==> src/rtl/freq_meter_pkg.sv <==
// freq_meter_pkg: shared state type and constants for the frequency ratio meter.
package freq_meter_pkg;
    typedef enum logic [1:0] {IDLE, HIGH, LOW} state_t;
    localparam int DEF_CNT_W = 16;
    localparam int DEF_SYNC_STAGES = 2;
    localparam int SYM_TOL = 1;
endpackage

==> src/rtl/sync_edge_det.sv <==
// sync_edge_det: multi-flop synchroniser with single-cycle rise/fall pulses.
module sync_edge_det #(
    parameter int STAGES = 2
) (
    input  logic clk,
    input  logic rst,
    input  logic i_d,
    output logic o_rise,
    output logic o_fall
);
    logic [STAGES-1:0] r_sync;
    logic r_prev;
    always_ff @(posedge clk) begin
        if (rst) begin
            r_sync <= '0;
            r_prev <= 1'b0;
        end else begin
            r_sync <= {r_sync[STAGES-2:0], i_d};
            r_prev <= r_sync[STAGES-1];
        end
    end
    assign o_rise = r_sync[STAGES-1] & ~r_prev;
    assign o_fall = ~r_sync[STAGES-1] & r_prev;
endmodule

==> src/rtl/freq_ratio_meter.sv <==
// freq_ratio_meter: measures high/low time and period of a slow input in clk cycles.
module freq_ratio_meter
    import freq_meter_pkg::*;
#(
    parameter int CNT_W = DEF_CNT_W,
    parameter int SYNC_STAGES = DEF_SYNC_STAGES,
    parameter int unsigned TIMEOUT = 32'hFFFF
) (
    input  logic             clk,
    input  logic             rst,
    input  logic             en,
    input  logic             sig_in,
    input  logic             clr_timeout,
    output logic [CNT_W-1:0] high_cnt,
    output logic [CNT_W-1:0] low_cnt,
    output logic [CNT_W:0]   period,
    output logic             sym_ok,
    output logic             meas_valid,
    output logic             timeout
);
    state_t r_state;
    logic [CNT_W-1:0] r_hcnt, r_lcnt;
    logic w_rise, w_fall, w_tmo, w_sym;
    logic [CNT_W-1:0] w_lim, w_diff;

    sync_edge_det #(.STAGES(SYNC_STAGES)) u_sync (
        .clk(clk), .rst(rst), .i_d(sig_in), .o_rise(w_rise), .o_fall(w_fall)
    );

    // a phase times out on the cycle its counter would reach TIMEOUT, so counters never wrap
    assign w_lim  = CNT_W'(TIMEOUT - 1);
    assign w_tmo  = en && ((r_state == HIGH && !w_fall && r_hcnt >= w_lim) ||
                           (r_state == LOW && !w_rise && r_lcnt >= w_lim));
    assign w_diff = (r_hcnt >= r_lcnt) ? r_hcnt - r_lcnt : r_lcnt - r_hcnt;
    assign w_sym  = w_diff <= CNT_W'(SYM_TOL);

    always_ff @(posedge clk) begin
        if (rst) begin
            r_state    <= IDLE;
            r_hcnt     <= '0;
            r_lcnt     <= '0;
            high_cnt   <= '0;
            low_cnt    <= '0;
            period     <= '0;
            sym_ok     <= 1'b0;
            meas_valid <= 1'b0;
            timeout    <= 1'b0;
        end else begin
            meas_valid <= 1'b0;
            timeout    <= w_tmo ? 1'b1 : (clr_timeout ? 1'b0 : timeout);
            if (!en || w_tmo) begin
                r_state <= IDLE;
                r_hcnt  <= '0;
                r_lcnt  <= '0;
            end else begin
                case (r_state)
                    IDLE: if (w_rise) begin
                        r_state <= HIGH;
                        r_hcnt  <= CNT_W'(1);
                    end
                    HIGH: if (w_fall) begin
                        r_state <= LOW;
                        r_lcnt  <= CNT_W'(1);
                    end else r_hcnt <= r_hcnt + 1'b1;
                    LOW: if (w_rise) begin
                        high_cnt   <= r_hcnt;
                        low_cnt    <= r_lcnt;
                        period     <= {1'b0, r_hcnt} + {1'b0, r_lcnt};
                        sym_ok     <= w_sym;
                        meas_valid <= 1'b1;
                        r_state    <= HIGH;
                        r_hcnt     <= CNT_W'(1);
                        r_lcnt     <= '0;
                    end else r_lcnt <= r_lcnt + 1'b1;
                    default: r_state <= IDLE;
                endcase
            end
        end
    end
endmodule

==> config.mk <==
export PLATFORM = asap7
export DESIGN_NAME = freq_ratio_meter
export DESIGN_NICKNAME = d
export VERILOG_FILES = /design/src/rtl/freq_meter_pkg.sv /design/src/rtl/sync_edge_det.sv /design/src/rtl/freq_ratio_meter.sv
export SDC_FILE = /design/constraint.sdc
export NUM_CORES = 1
export LEC_CHECK = 0
export ABC_AREA = 1
export BUFFER_PORTS_ARGS = -buffer_cell BUFx2_ASAP7_75t_R
export CAP_MARGIN = 20
export CORE_AREA = 2.5 2.5 16.8 17
export CORNER = TC
export CTS_BUF_LIST = BUFx8_ASAP7_75t_R
export DETAILED_ROUTE_END_ITERATION = 6
export DIE_AREA = 0 0 19.3 19.5
export PLACE_DENSITY = 0.68
export RECOVER_POWER = 25
export SYNTH_ARGS = -nofsm -noshare
export SYNTH_HDL_FRONTEND = slang
export SYNTH_SLANG_ARGS = --single-unit
==> constraint.sdc <==
# times in ps, capacitances in fF
create_clock -name clk -period 619 [get_ports clk]
set_clock_uncertainty 10 [all_clocks]
set_input_delay 123.8 -clock clk [delete_from_list [all_inputs] [get_ports clk]]
set_output_delay 123.8 -clock clk [all_outputs]
set_load 1 [all_outputs]
Yosys cells after proc, flatten, opt, wreduce, memory -nomap -nowiden --
Cells that the tools add are included. W data, S select, Z words.
Storage, ports and cells: bits in registers 89, latch bits 0, RAM bits 0, ROM bits 0, input bits 5, output and inout port bits 52, logic and storage cells 65, memories 0
Operators by class: add/subtract/negate cells 5, multipliers 0, divide/modulo/power cells 0, $lt $le $gt $ge 4, equality and inequality tests 5, shifts and indexed selects 0, multiplexer cells 13, bitwise logic cells 6, reduce and logical (&&, ||, !) cells 21
Operator list (count):
- $mux W16 | 5
- $pmux W16 S2 | 2
- $add A16 B1 Y16 const B | 2
- $ge A16 B16 Y1 const B | 2
- $sub A16 B16 Y16 | 2
- $add A16 B16 Y17 | 1
- $ge A16 B16 Y1 | 1
- $le A16 B1 Y1 const B | 1
- $reduce_and A3 Y1 | 2
- $reduce_bool A2 Y1 | 3
- $logic_and A1 B1 Y1 | 5
- $mux W2 | 2
- $ne A2 B2 Y1 const B | 2
- $not A1 Y1 | 4
- $pmux W2 S2 | 1
- $reduce_and A2 Y1 | 2
- $reduce_or A2 Y1 | 2
- $logic_not A1 Y1 | 3
- $mux W1 | 3
- $reduce_or A3 Y1 | 1
- $and A1 B1 Y1 | 2
- $eq A2 B1 Y1 const B | 1
- $eq A2 B2 Y1 const B | 1
- $logic_not A2 Y1 | 1
- 2 further kinds | 3

Longest topological paths before layout --
Gate-level depths: netlist of the first run.
depth after elaboration 10, mapped depth 17, depth with buffers taken out 16

Hierarchy --
Synthesis of the first run repeated with hierarchy kept, for this count alone.
Unflattened totals: cell total of the unflattened synthesis 906, area total of the unflattened synthesis 103.299 um^2
Modules (own cells, without submodules):
- freq_ratio_meter | times used 1, cells an instance 895, area each 101.710 um^2
- sync_edge_det | times used 1, cells an instance 11, area each 1.589 um^2

Least setup slack after synthesis of the first run --
No wires, ideal clock.
kind reg2reg, start point register r_hcnt[0], end point register sym_ok, setup time 21.1 ps, data arrival time 404.7 ps, required time 587.9 ps, setup slack 183.1 ps, stages on the path, launching flop included 17, clock period less this slack 435.9 ps, path through DFFHQNx1 -> INVx1 -> NOR2x1 -> INVx1 -> FAx1 -> INVx1 -> AOI21x1 -> OAI21x1 -> NAND2x2 -> NAND2x2 -> BUFx12f -> NOR2x1 -> OA21x2 -> NOR2x1 -> NOR3x1 -> NAND3x1 -> AOI21x1
Between the ends: word-level cells in the longest chain between the ends 7, elaborated cells on any way between the ends 12, those cells by class 2 x add/sub; 3 x order compare; 1 x mux; 1 x bitwise; 5 x reduce/logical
RTL lines:
- from (decl) | RTL line freq_ratio_meter.sv:22 | logic [CNT_W-1:0] r_hcnt, r_lcnt;
- from (signal assigned) | RTL line freq_ratio_meter.sv:64 | end else r_hcnt <= r_hcnt + 1'b1;
- parallel branches: the longest is 7 deep, another holds $sub A16 B16 Y16
- to (signal assigned) | RTL line freq_ratio_meter.sv:69 | sym_ok <= w_sym;
- to (decl) | RTL line freq_ratio_meter.sv:17 | output logic sym_ok,
Several ways; the timed one is not identified. A chain may end at the register's enable or synchronous reset.

Final worst setup path of the first run --
Same ends and word-level chain as after synthesis.

==> impl_results.md, run 1 <==
* Status: completed
* Reg power frac at between 50% and 60%
* H-tree Lvls at 3
* Fin crit share at between 70 and 80%
* Final Hold Viols at 0
* CP Cell Sequence: INVx1 > NOR2x1 > INVx1 > FAx1 > INVx1 > AOI21x1 > OAI21x1 > NAND2x2 > NAND2x2 > AND2x2 > OAI21x1 > NAND2x1 > NAND2x1 > NOR2x1 > NAND3x1 > AOI21x1
* DRC viols at 0
* MaxCap Viol Count at 0
* FF+latch count, synth at 89
* M2 Wirelength at between 900 and 1000 um
* Fmax achieved at roughly 2100 MHz
* RSZ-0062 raised after global routing: no
* Sequential area share after synthesis at 26.0%
* Pwr per Cell Area at 2840 nW/um^2
* Total gr overflow at 0
* Die area at 376 sq um
* Via count at 7123
* Worst-path fanout max at 14
* Slew Limit Fails at 0
* Routed WL at around 2200 um
* Core ar. at 200 sq um
* Global-route wire length before repair at 3330 um
* Worst Slack Setup Final at 135 ps
* Comb power frac at approximately 3.2%
* Post-CTS Setup Bufs at 0
* Yosys cell types at 35
* # diodes at 0
* Final nets at between 900 and 1000
* Max VDD drop at 1.16 mV
* Drt wl/cell at 2.17 um
* Post-Synthesis Cell Area at between 90 and 100 sq um
* Crit path DAT at 517 ps
* I/O pin cnt at 57
* Final GP Congestion at 0.602
* Share of post-route cells with drive strength above 1 at 30.8%
* Rows at between 50 and 60
* Hold/Removal Path Class: flop to flop
* CTS Sinks at 89
* Area of placed instances at 103 sq um
* Post-CTS Resized at 0
* Post-CTS Hold Fix Bufs at 0
* CTS tree: done
* Final instance area at 105 sq um
* Drt pass-1 iters at 4
* Post-DP HPWL at 1800 um
* Fin Setup TNS at 0 ps
* Crit path max-delay family: simple AND/OR/NAND/NOR gates
* Skew-Pair Late Insertion Delay at 56 ps
* Measured slew at the worst slew-check pin at 193 ps
* Most Frequent Cell on Critical Path: INVx1
* Die Span X at 19.3 um
* Layout area overhead at 5.60%
* Setup crit end kind: flop
* CP startpoint kind: flop
* Vias/cell at approximately 7
* Vias in the first global route at 6098
* Psw at just over 0.07 mW
* CTS Buf Count at 9
* WP buf/inv at 3
* DRT iter0 DRCs at 116
* Max clock buf depth at 2
* Total track usage at between 6 and 7%
* Total number of yosys warnings at 1
* Pleak at 118 nW
* Slew margin rel. at between 30% and 40%
* Post-Syn Instances at 873
* CP required at 653 ps
* CP max-delay cell: DFFHQNx1
* Critical path type: flop to flop
* Largest net degree at the start of global routing at 51
* Die H at 19.5 um
* WL M3 at 1030 um
* Post-route ant nets at 0
* Avg Inst Size Synth at 0.114 sq um
* M4 wire len at approximately 190 um
* Fill cells at 1109
* Dpl ws at 134 ps
* Clock share of power at 39.8%
* # port buffers at 56
* Starting Density at 49.9%
* Cell chosen for the clock root: BUFx8
* Final setup fails at 0
* Hold_ws at about 37 ps
* Largest stage delay, worst path at roughly 65 ps
* Total internal power at about 0.23 mW
* Switching part of the total at 23.9%
* Tmin final at 484 ps
* CTS clk-pin slew, worst paths at ~18 ps
* Net Count, Synth at ~880
* Reg2reg setup slack at 135 ps
## Yosys cell counts (all sizes together)
master  instances  area share, %
AND2           24            2.1
AND3           36            3.2
AND4            6           0.61
AO21           45            3.9
AO22            2           0.26
AO221           2           0.29
AO32            1           0.12
AOI21          51            6.0
AOI211          1           0.18
BUF            38            3.8
DFFHQN         89             26
FA              3           0.61
INV           147            6.6
MAJ             3           0.39
NAND2          93            8.6
NAND3          11            1.8
NOR2          101            9.1
NOR3            4           0.64
OA21          100             10
OA211           5           0.58
OA22            1           0.15
OAI21          51            6.0
OR2             2           0.18
OR3             5           0.44
OR4             1           0.10
XNOR2          16            2.6
XOR2           35            5.6
## placed cells by master (no fill, tap or decap)
master,netlist,routed
INVx2,7,10
INVx1,139,138
FAx1,3,3
BUFx3,7,1
BUFx2,18,57
INVx4,0,1
AND4x1,6,6
NOR3x1,4,4
AO32x1,1,1
INVx6,0,2
OAI21x1,51,51
AO22x1,2,2
NAND2x1,86,86
XNOR2x2,16,16
AOI21x1,51,51
AND3x1,36,36
MAJx2,3,3
OR2x2,2,2
OA21x2,100,100
AO221x1,2,2
NAND2x2,7,7
NOR2x2,5,5
OA211x2,5,5
BUFx8,0,9
XOR2x2,35,35
OA22x2,1,1
AO21x1,45,45
AND2x2,24,24
DFFHQNx1,89,89
INVx3,1,1
NAND3x1,11,11
OR3x1,5,5
NOR2x1,96,96
OR4x1,1,1
AOI211x1,1,1
INVx5,0,1
## layer usage
layer	GRT usage, %	part of all wire (%)
M7	0	0
M6	0	0
M5	1.30	2.1
M4	1.94	8.4
M3	13.4	47
M2	16.9	42
## final timing paths
path / from / endpoint / cells past startpoint
setup / recovery: r_hcnt[0]$_SDFFE_PP0P_ / sym_ok$_SDFFE_PP0P_ / 16
hold / removal: u_sync.r_sync[0]$_SDFF_PP0_ / u_sync.r_sync[1]$_SDFF_PP0_ / 1
setup reg to reg: r_hcnt[0]$_SDFFE_PP0P_ / sym_ok$_SDFFE_PP0P_ / 16
hold reg to reg: u_sync.r_sync[0]$_SDFF_PP0_ / u_sync.r_sync[1]$_SDFF_PP0_ / 1
## state kept, by name, summed over array words and instances, names as in the netlist
name,count
high_cnt,16
low_cnt,16
meas_valid,1
period,17
r_hcnt,16
r_lcnt,16
r_state,2
sym_ok,1
timeout,1
u_sync.r_prev,1
u_sync.r_sync,2
## worst register-to-register path: stages (launching register included)
cell and delay, ps:
DFFHQNx1 65, INVx1 32, NOR2x1 26, INVx1 24, FAx1 28, INVx1 26
AOI21x1 27, OAI21x1 32, NAND2x2 29, NAND2x2 57, AND2x2 40, OAI21x1 11
NAND2x1 17, NAND2x1 11, NOR2x1 13, NAND3x1 12, AOI21x1 12
## through the flow
stage / instances / util [%] / power [mW]
after floorplan: 873 / - / 0.185
after global placement: 997 / 51.6 / 0.187
after detailed placement: 997 / 51.6 / 0.187
after CTS: 1012 / 52.7 / 0.301
after global routing: 1012 / 52.6 / 0.307
final: 1012 / 52.6 / 0.299
## logic make-up after synthesis
kind of cell	synth area share [%]
and+or+nand+nor	26.7
AOI/OAI and AO/OA	27.7
buffers and inverters	10.4
DFF	26.0
xor gates and xnor gates	8.20
adders and majority gates	1.01
## cell type report
| class | count | area [sq um] | area share (%) |
|---|---|---|---|
| timing repair buffer | 58 | 4.24 | 4.03 |
| sequential | 89 | 26.0 | 24.6 |
| tap | 104 | 3.03 | 2.88 |
| clock inverter | 6 | 0.539 | 0.512 |
| inverter | 147 | 6.58 | 6.24 |
| multi-input combinational | 599 | 63.5 | 60.2 |
| clock buffer | 9 | 1.57 | 1.49 |
## power groups by stage
stage | combinational [mW] | clock [mW] | sequential, mW
finish | 0.00963 | 0.119 | 0.170
global route | 0.0101 | 0.127 | 0.170
CTS | 0.00971 | 0.121 | 0.171
detailed placement | 0.00969 | 0 | 0.177
global placement | 0.00969 | 0 | 0.177
floorplan | 0.00842 | 0 | 0.177
No activity file was read; power rests on OpenSTA's default activity.
==> inputs of run 2 (changes only) <==
==> constraint.sdc (replaced) <==
# times in ps, capacitances in fF
create_clock -name clk -period 490 [get_ports clk]
set_clock_uncertainty 10 [all_clocks]
set_input_delay 98 -clock clk [delete_from_list [all_inputs] [get_ports clk]]
set_output_delay 98 -clock clk [all_outputs]
set_load 1 [all_outputs]
==> run 2 against run 1 <==
Combinational power rose by 28%. Clock power rose by 30%. Global-route usage rose by 0.27 points. Maximum frequency rose by 5.0%.
==> impl_results.md, run 2 (synthesis results as in run 1) <==
* Post-CTS Hold Fix Bufs at 0 (unchanged)
* CP required at 523 ps (-129 ps)
* Total track usage at 7.17% (+0.27 points)
* Slew Limit Fails at 0 (unchanged)
* Highest-count cells in the layout ignoring fill and taps: INVx1 (138), OA21x2 (100), NOR2x1 (96)
* DRC viols at 0 (unchanged)
* Setup crit end kind: flop
* Rows at 52 (unchanged)
* Number of flip-flops in the largest register at 17 (unchanged)
* Starting Density at 49.9% (unchanged)
* H-tree Lvls at 3 (unchanged)
* Clock share of power at 40.5% (+0.7 points)
* Pwr per Cell Area at 3550 nW/um^2 (+25%)
* Tmin final at 461 ps (-22.9 ps)
* Most common cell after layout, fill and taps aside: INVx1
* Largest Register: period
* Slew margin rel. at 44.6% (+4.7 points)
* Crit path DAT at 494 ps (-23 ps)
* Pleak at 122 nW (+3.6%)
* Total internal power at 0.289 mW (+27%)
* Total gr overflow at 0 (unchanged)
* Reg power frac at 56.3% (-0.7 points)
* MaxCap Viol Count at 0 (unchanged)
* Max clock buf depth at 2 (unchanged)
* Routed WL at 2250 um (+2.5%)
* Hold_ws at 39.6 ps (+2.38 ps)
* Drt wl/cell at 2.18 um (+0.46%)
* Via count at 7141 (+0.25%)
* Post-CTS Resized at 0 (unchanged)
* Final nets at 932 (+2.2%)
* DRT iter0 DRCs at 116 (unchanged)
* Post-DP HPWL at 1860 um (+3.4%)
* Layout area overhead at 7.87%
* Final GP Congestion at 0.595 (-1.2%)
* Vias in the first global route at 6228 (+2.1%)
* Worst-path fanout max at 14 (unchanged)
* Measured slew at the worst slew-check pin at 177 ps (-15.1 ps)
* Max VDD drop at 1.78 mV (+53%)
* Cells after DPL at 1017 (+2.0%)
* # port buffers at 56 (unchanged)
* Post-route ant nets at 0 (unchanged)
* Core ar. at 200 sq um (unchanged)
* CP startpoint kind: flop
* Drt pass-1 iters at 3 (-1)
* Multi-input logic area at 63.5 sq um (unchanged)
* Global-route wire length before repair at 3440 um (+3.2%)
* Fill cells at 1132 (+2.1%)
* Skew-Pair Late Insertion Delay at 56 ps (about the same)
* CTS Sinks at 89 (unchanged)
* Final setup fails at 0 (unchanged)
* CTS clk-pin slew, worst paths at 18 ps (about the same)
* Fin crit share at 94.0% (+16 points)
* # diodes at 0 (unchanged)
* Post-CTS Setup Bufs at 0 (unchanged)
* Critical path type: flop to flop
* Hold/Removal Path Class: flop to flop
* Cell chosen for the clock root: BUFx8
* Fin Setup TNS at 0 ps (unchanged)
* RSZ-0062 raised after global routing: no
* CTS Buf Count at 9 (unchanged)
* Final Hold Viols at 0 (unchanged)
* I/O pin cnt at 57 (unchanged)
* Share of post-route cells with drive strength above 1 at 32.4% (+1.6 points)
* Comb power frac at 3.2% (about the same)
* Status: completed
* FF/Latch Area at 26.0 sq um (unchanged)
* Largest net degree at the start of global routing at 50 (-2.0%)
* CTS tree: done
* Vias/cell at 6.91 (-1.8%)
* Cell Count, Final, Fillers Out at 1033 (+2.1%)
* Die H at 19.5 um (unchanged)
* Die Span X at 19.3 um (unchanged)
* Fmax achieved at 2170 MHz (+5.0%)
* Final Power at 0.383 mW (+28%)
* Die area at 376 sq um (unchanged)
* Switching part of the total at 24.4% (+0.50 points)
* Psw at 0.0933 mW (+31%)
==> run 2: changes by cell type in the layout (fill, tap and decap cells not counted), sizes merged <==
cell	delta
BUF	+20
CKINVDC	+2
INV	-1
==> run 2: worst max-delay path, stage by stage (launching register included) <==
cell	delay, ps
DFFHQNx1	66
INVx1	22
NOR2x1	21
INVx1	25
FAx1	31
INVx1	26
AOI21x1	19
OAI21x1	27
NAND2x2	28
NAND2x2	56
AND2x2	37
OAI21x1	10
NAND2x1	17
NAND2x1	12
NOR2x1	13
NAND3x1	12
AOI21x1	13
==> run 2: layout make-up <==
type | instances | area share, %
multi-input combinational | 599 | 58.9
sequential | 89 | 24.1
inverter | 147 | 6.11
timing repair buffer | 78 | 5.57
tap | 104 | 2.82
clock buffer | 9 | 1.46
clock inverter | 7 | 0.989
==> run 2: final timing paths <==
check,depth (start not counted),from,end,slack (ps)
hold / removal,1,u_sync.r_sync[0]$_SDFF_PP0_,u_sync.r_sync[1]$_SDFF_PP0_,40
hold reg to reg,1,u_sync.r_sync[0]$_SDFF_PP0_,u_sync.r_sync[1]$_SDFF_PP0_,40
setup / recovery,16,r_hcnt[0]$_SDFFE_PP0P_,sym_ok$_SDFFE_PP0P_,29
setup reg to reg,16,r_hcnt[0]$_SDFFE_PP0P_,sym_ok$_SDFFE_PP0P_,29
==> run 2: metal layers <==
layer / wire, um / share of wire, % / GRT usage (%) / up-vias
M7: 0 / 0 / 0 / -
M6: 0 / 0 / 0 / 0
M5: 48 / 2.1 / 1.38 / 0
M4: 194 / 8.6 / 1.96 / 32
M3: 1070 / 47 / 14.0 / 308
M2: 940 / 42 / 17.4 / 3920
M1: - / - / - / 2881
==> run 2: power by group through the flow <==
stage	sequential (mW)	combinational, mW	clock [mW]
6_report	0.215	0.0123	0.155
5_1_grt	0.215	0.0129	0.164
4_1_cts	0.215	0.0124	0.157
3_5_place_dp	0.224	0.0124	0
3_3_place_gp	0.224	0.0124	0
2_1_floorplan	0.224	0.0106	0
==> run 2: metrics by stage <==
stage / cell area [sq um] / util, % / worst slack, ps
CTS: 108 / 53.8 / 29.7
detailed placement: 105 / 52.5 / 30.0
floorplan: 99.8 / - / 54.1
global route: 108 / 53.8 / 11.5
finish: 108 / 53.8 / 29.2
global placement: 105 / 52.5 / 36.1
==> inputs of run 3 (changes only) <==
--- a/config.mk
+++ b/config.mk
@@ -8,13 +8,15 @@
 export ABC_AREA = 1
 export BUFFER_PORTS_ARGS = -buffer_cell BUFx2_ASAP7_75t_R
 export CAP_MARGIN = 20
-export CORE_AREA = 2.5 2.5 16.8 17
+export CORE_AREA = 2.5 2.5 17 17.2
 export CORNER = TC
 export CTS_BUF_LIST = BUFx8_ASAP7_75t_R
 export DETAILED_ROUTE_END_ITERATION = 6
-export DIE_AREA = 0 0 19.3 19.5
+export DIE_AREA = 0 0 19.5 19.7
 export PLACE_DENSITY = 0.68
 export RECOVER_POWER = 25
 export SYNTH_ARGS = -nofsm -noshare
 export SYNTH_HDL_FRONTEND = slang
+export SYNTH_HIERARCHICAL = 1
+export SYNTH_MINIMUM_KEEP_SIZE = 0
 export SYNTH_SLANG_ARGS = --single-unit
==> run 3 against run 2 <==
Combinational power up 78%. Critical path type unchanged. Via count is 3.4% higher. Synthesized cell count up 3.8%. Hold slack worse by 0.71 ps. Global-route usage grew 0.087 points. Design area rose by 3.6%. Critical path depth is 1 higher. Wire length rose by 3.1%. Setup slack got worse by 6.7 ps. Sequential power barely moved. Register-to-register slack worse by 7 ps.
==> impl_results.md, run 3 <==
* Worst-path fanout max at 13 (-1)
* M2 Wirelength at 961 um (+2.2%)
* Total track usage at 7.26% (+0.087 points)
* # port buffers at 56 (unchanged)
* Post-synthesis async set-or-reset flop share at 0% (unchanged)
* Via count at 7384 (+3.4%)
* CP required at 530 ps (+7 ps)
* I/O pin cnt at 57 (unchanged)
* Highest-count cells in the layout ignoring fill and taps: INVx1 (125), NOR2x1 (110), NAND2x1 (108)
* Post-route ant nets at 0 (unchanged)
* Post-Syn Instances at 906 (+3.8%)
* Max layer used: M5
* Largest net degree at the start of global routing at 38 (-24%)
* Cell accounting for the most synthesized area: DFFHQNx1
* Drt pass-1 iters at 4 (+1)
* Die Span X at 19.5 um (+1.0%)
* # diodes at 0 (unchanged)
* Fin Setup TNS at 0 ps (unchanged)
* Slew Limit Fails at 0 (unchanged)
* Yosys cell types at 35 (unchanged)
* Prevailing post-synth register cell: DFFHQNx1
* Post-CTS Setup Bufs at 0 (unchanged)
* Pwr per Cell Area at 3640 nW/um^2 (+2.5%)
* Worst Slack Setup Final at 22.5 ps (-6.70 ps)
* Number of flip-flops in the largest register at 17 (unchanged)
* Starting Density at 50.1% (+0.21 points)
* Synth top area cells: DFFHQNx1 (25%), NOR2x1 (9.3%), NAND2x1 (9.1%)
* Fin crit share at 95.4% (+1.4 points)
* Reg2reg setup slack at 23 ps (-7 ps)
* Die area at 384 sq um (+2.1%)
* Slew margin rel. at 58.2% (+14 points)
* Drt wl/cell at 2.19 um (+0.38%)
* Skew-Pair Late Insertion Delay at 58 ps (+2 ps)
* Die H at 19.7 um (+1.0%)
* Avg Inst Size Synth at 0.114 sq um (-0.25%)
* Area of placed instances at 108 sq um (+3.2%)
* Net Count, Synth at 914 (+3.7%)
* Core ar. at 206 sq um (+3.1%)
* Dpl ws at 29.8 ps (-0.270 ps)
* Max VDD drop at 1.64 mV (-7.6%)
* Tmin final at 467 ps (+6.70 ps)
* Cell chosen for the clock root: BUFx8
* Final instance area at 112 sq um (+3.6%)
* Synth top area share at 25.1% (-0.88 points)
* Total gr overflow at 0 (unchanged)
* Rows at 53 (+1.9%)
* Total number of yosys warnings at 33 (+32)
* WL M3 at 1100 um (+2.3%)
* M4 wire len at 226 um (+16%)
* Sequential area share after synthesis at 25.1% (-0.88 points)
* Final nets at 958 (+2.8%)
* Largest Register: period
* RSZ-0062 raised after global routing: no
* Global-route wire length before repair at 3570 um (+3.7%)
* Status: completed
* Post-CTS Resized at 0 (unchanged)
* FF+latch count, synth at 89 (unchanged)
* Critical path type: flop to flop
* Hold/Removal Path Class: flop to flop
* Final setup fails at 0 (unchanged)
* Crit path DAT at 508 ps (+14 ps)
* Clock share of power at 41.7% (+1.2 points)
* Psw at 0.108 mW (+16%)
* CTS Sinks at 89 (unchanged)
* Post-synth top cells: INVx1 (125), NOR2x1 (110), NAND2x1 (108), OA21x2 (90), DFFHQNx1 (89)
* CP startpoint kind: flop
* Total internal power at 0.298 mW (+3.1%)
* Share of post-route cells with drive strength above 1 at 30.5% (-1.9 points)
* DRC viols at 0 (unchanged)
* Reg power frac at 52.9% (-3.4 points)
* Most common cell after layout, fill and taps aside: INVx1
* Final Util at 54.1% (+0.27 points)
* Vias/cell at 6.96 (+0.67%)
* Switching part of the total at 26.6% (+2.2 points)
* Post-Synthesis Cell Area at 103 sq um (+3.5%)
* Layout area overhead at 7.96% (about the same)
* Vias in the first global route at 6614 (+6.2%)
* Measured slew at the worst slew-check pin at 134 ps (-43.7 ps)
* Final GP Congestion at 0.592 (-0.57%)
* H-tree Lvls at 3 (unchanged)
* Pleak at 125 nW (+2.2%)
* CTS tree: done
* Post-CTS Hold Fix Bufs at 0 (unchanged)
* Final Hold Viols at 0 (unchanged)
* DRT iter0 DRCs at 122 (+5.2%)
* Comb power frac at 5.4% (+2.2 points)
* Fmax achieved at 2140 MHz (-1.4%)
* Count leader, synth: INVx1
* Setup crit end kind: flop
* Post-DP HPWL at 1920 um (+3.0%)
* Routed WL at 2320 um (+3.1%)
* Max clock buf depth at 2 (unchanged)
* CTS clk-pin slew, worst paths at 21 ps (+3 ps)
* MaxCap Viol Count at 0 (unchanged)
* CTS Buf Count at 9 (unchanged)
-- run 3: cell count changes in the layout (fill, tap and decap cells not counted), moves of 6 or more --
cell,change
AO21x1,+6
AOI21x1,+17
INVx1,-13
NAND2x1,+22
NOR2x1,+14
OA21x2,-10
XOR2x2,+9
-- run 3: cell families after synthesis --
family | share of synthesized area [%]
buf+inv | 9.58
xor+xnor | 9.00
compound gates | 28.6
fa+ha+maj | 0.847
simple gates | 26.9
flops | 25.1
-- run 3: path summary, 6_finish.rpt --
check                              start                          end  cells past startpoint
max               r_hcnt[0]$_SDFFE_PP0P_          sym_ok$_SDFFE_PP0P_                     17
min          u_sync/r_sync[0]$_SDFF_PP0_  u_sync/r_sync[1]$_SDFF_PP0_                      1
max reg2reg       r_hcnt[0]$_SDFFE_PP0P_          sym_ok$_SDFFE_PP0P_                     17
min reg2reg  u_sync/r_sync[0]$_SDFF_PP0_  u_sync/r_sync[1]$_SDFF_PP0_                      1
-- run 3: cell type report --
cell class	count	area [sq um]
clock buffers	9	1.57
clock inverters	7	1.43
fillers	1151	94.8
inverters	132	5.90
multi-input cells	640	67.4
flip-flops and latches	89	26.0
well taps	106	3.09
repair buffers	78	6.12
-- run 3: worst max-delay path, cell delays in order, from the launching register on --
cell and delay (ps):
DFFHQNx1 56, INVx1 26, NOR2x1 27, INVx1 26, FAx1 38, INVx1 40, AOI21x1 20, OAI21x1 25
AOI21x1 36, BUFx6f 37, NAND2x1 19, OAI21x1 14, NAND2x1 13, NOR2x1 14, NAND3x1 19, NOR2x1 14
NAND2x1 13, AOI21x1 10
-- run 3: through the flow --
step,hold WS (ps),power [mW],instances
floorplan,37.7,0.242,906
CTS,38.5,0.408,1059
finish,38.9,0.406,1061
global route,41.2,0.416,1061
global placement,40.6,0.246,1043
detailed placement,41.2,0.246,1043
-- run 3: power by group through the flow --
stage          clock network, mW  logic [mW]  registers (mW)
2_1_floorplan                  0      0.0180           0.224
3_3_place_gp                   0      0.0219           0.224
3_5_place_dp                   0      0.0218           0.224
4_1_cts                    0.171      0.0219           0.215
5_1_grt                    0.178      0.0229           0.215
6_report                   0.170      0.0219           0.215
-- run 3: layer usage --
metal	track usage, %	vias up
M1	-	2974
M2	17.2	3995
M3	14.2	364
M4	2.23	51
M5	1.46	0
M6	0	0
M7	0	-
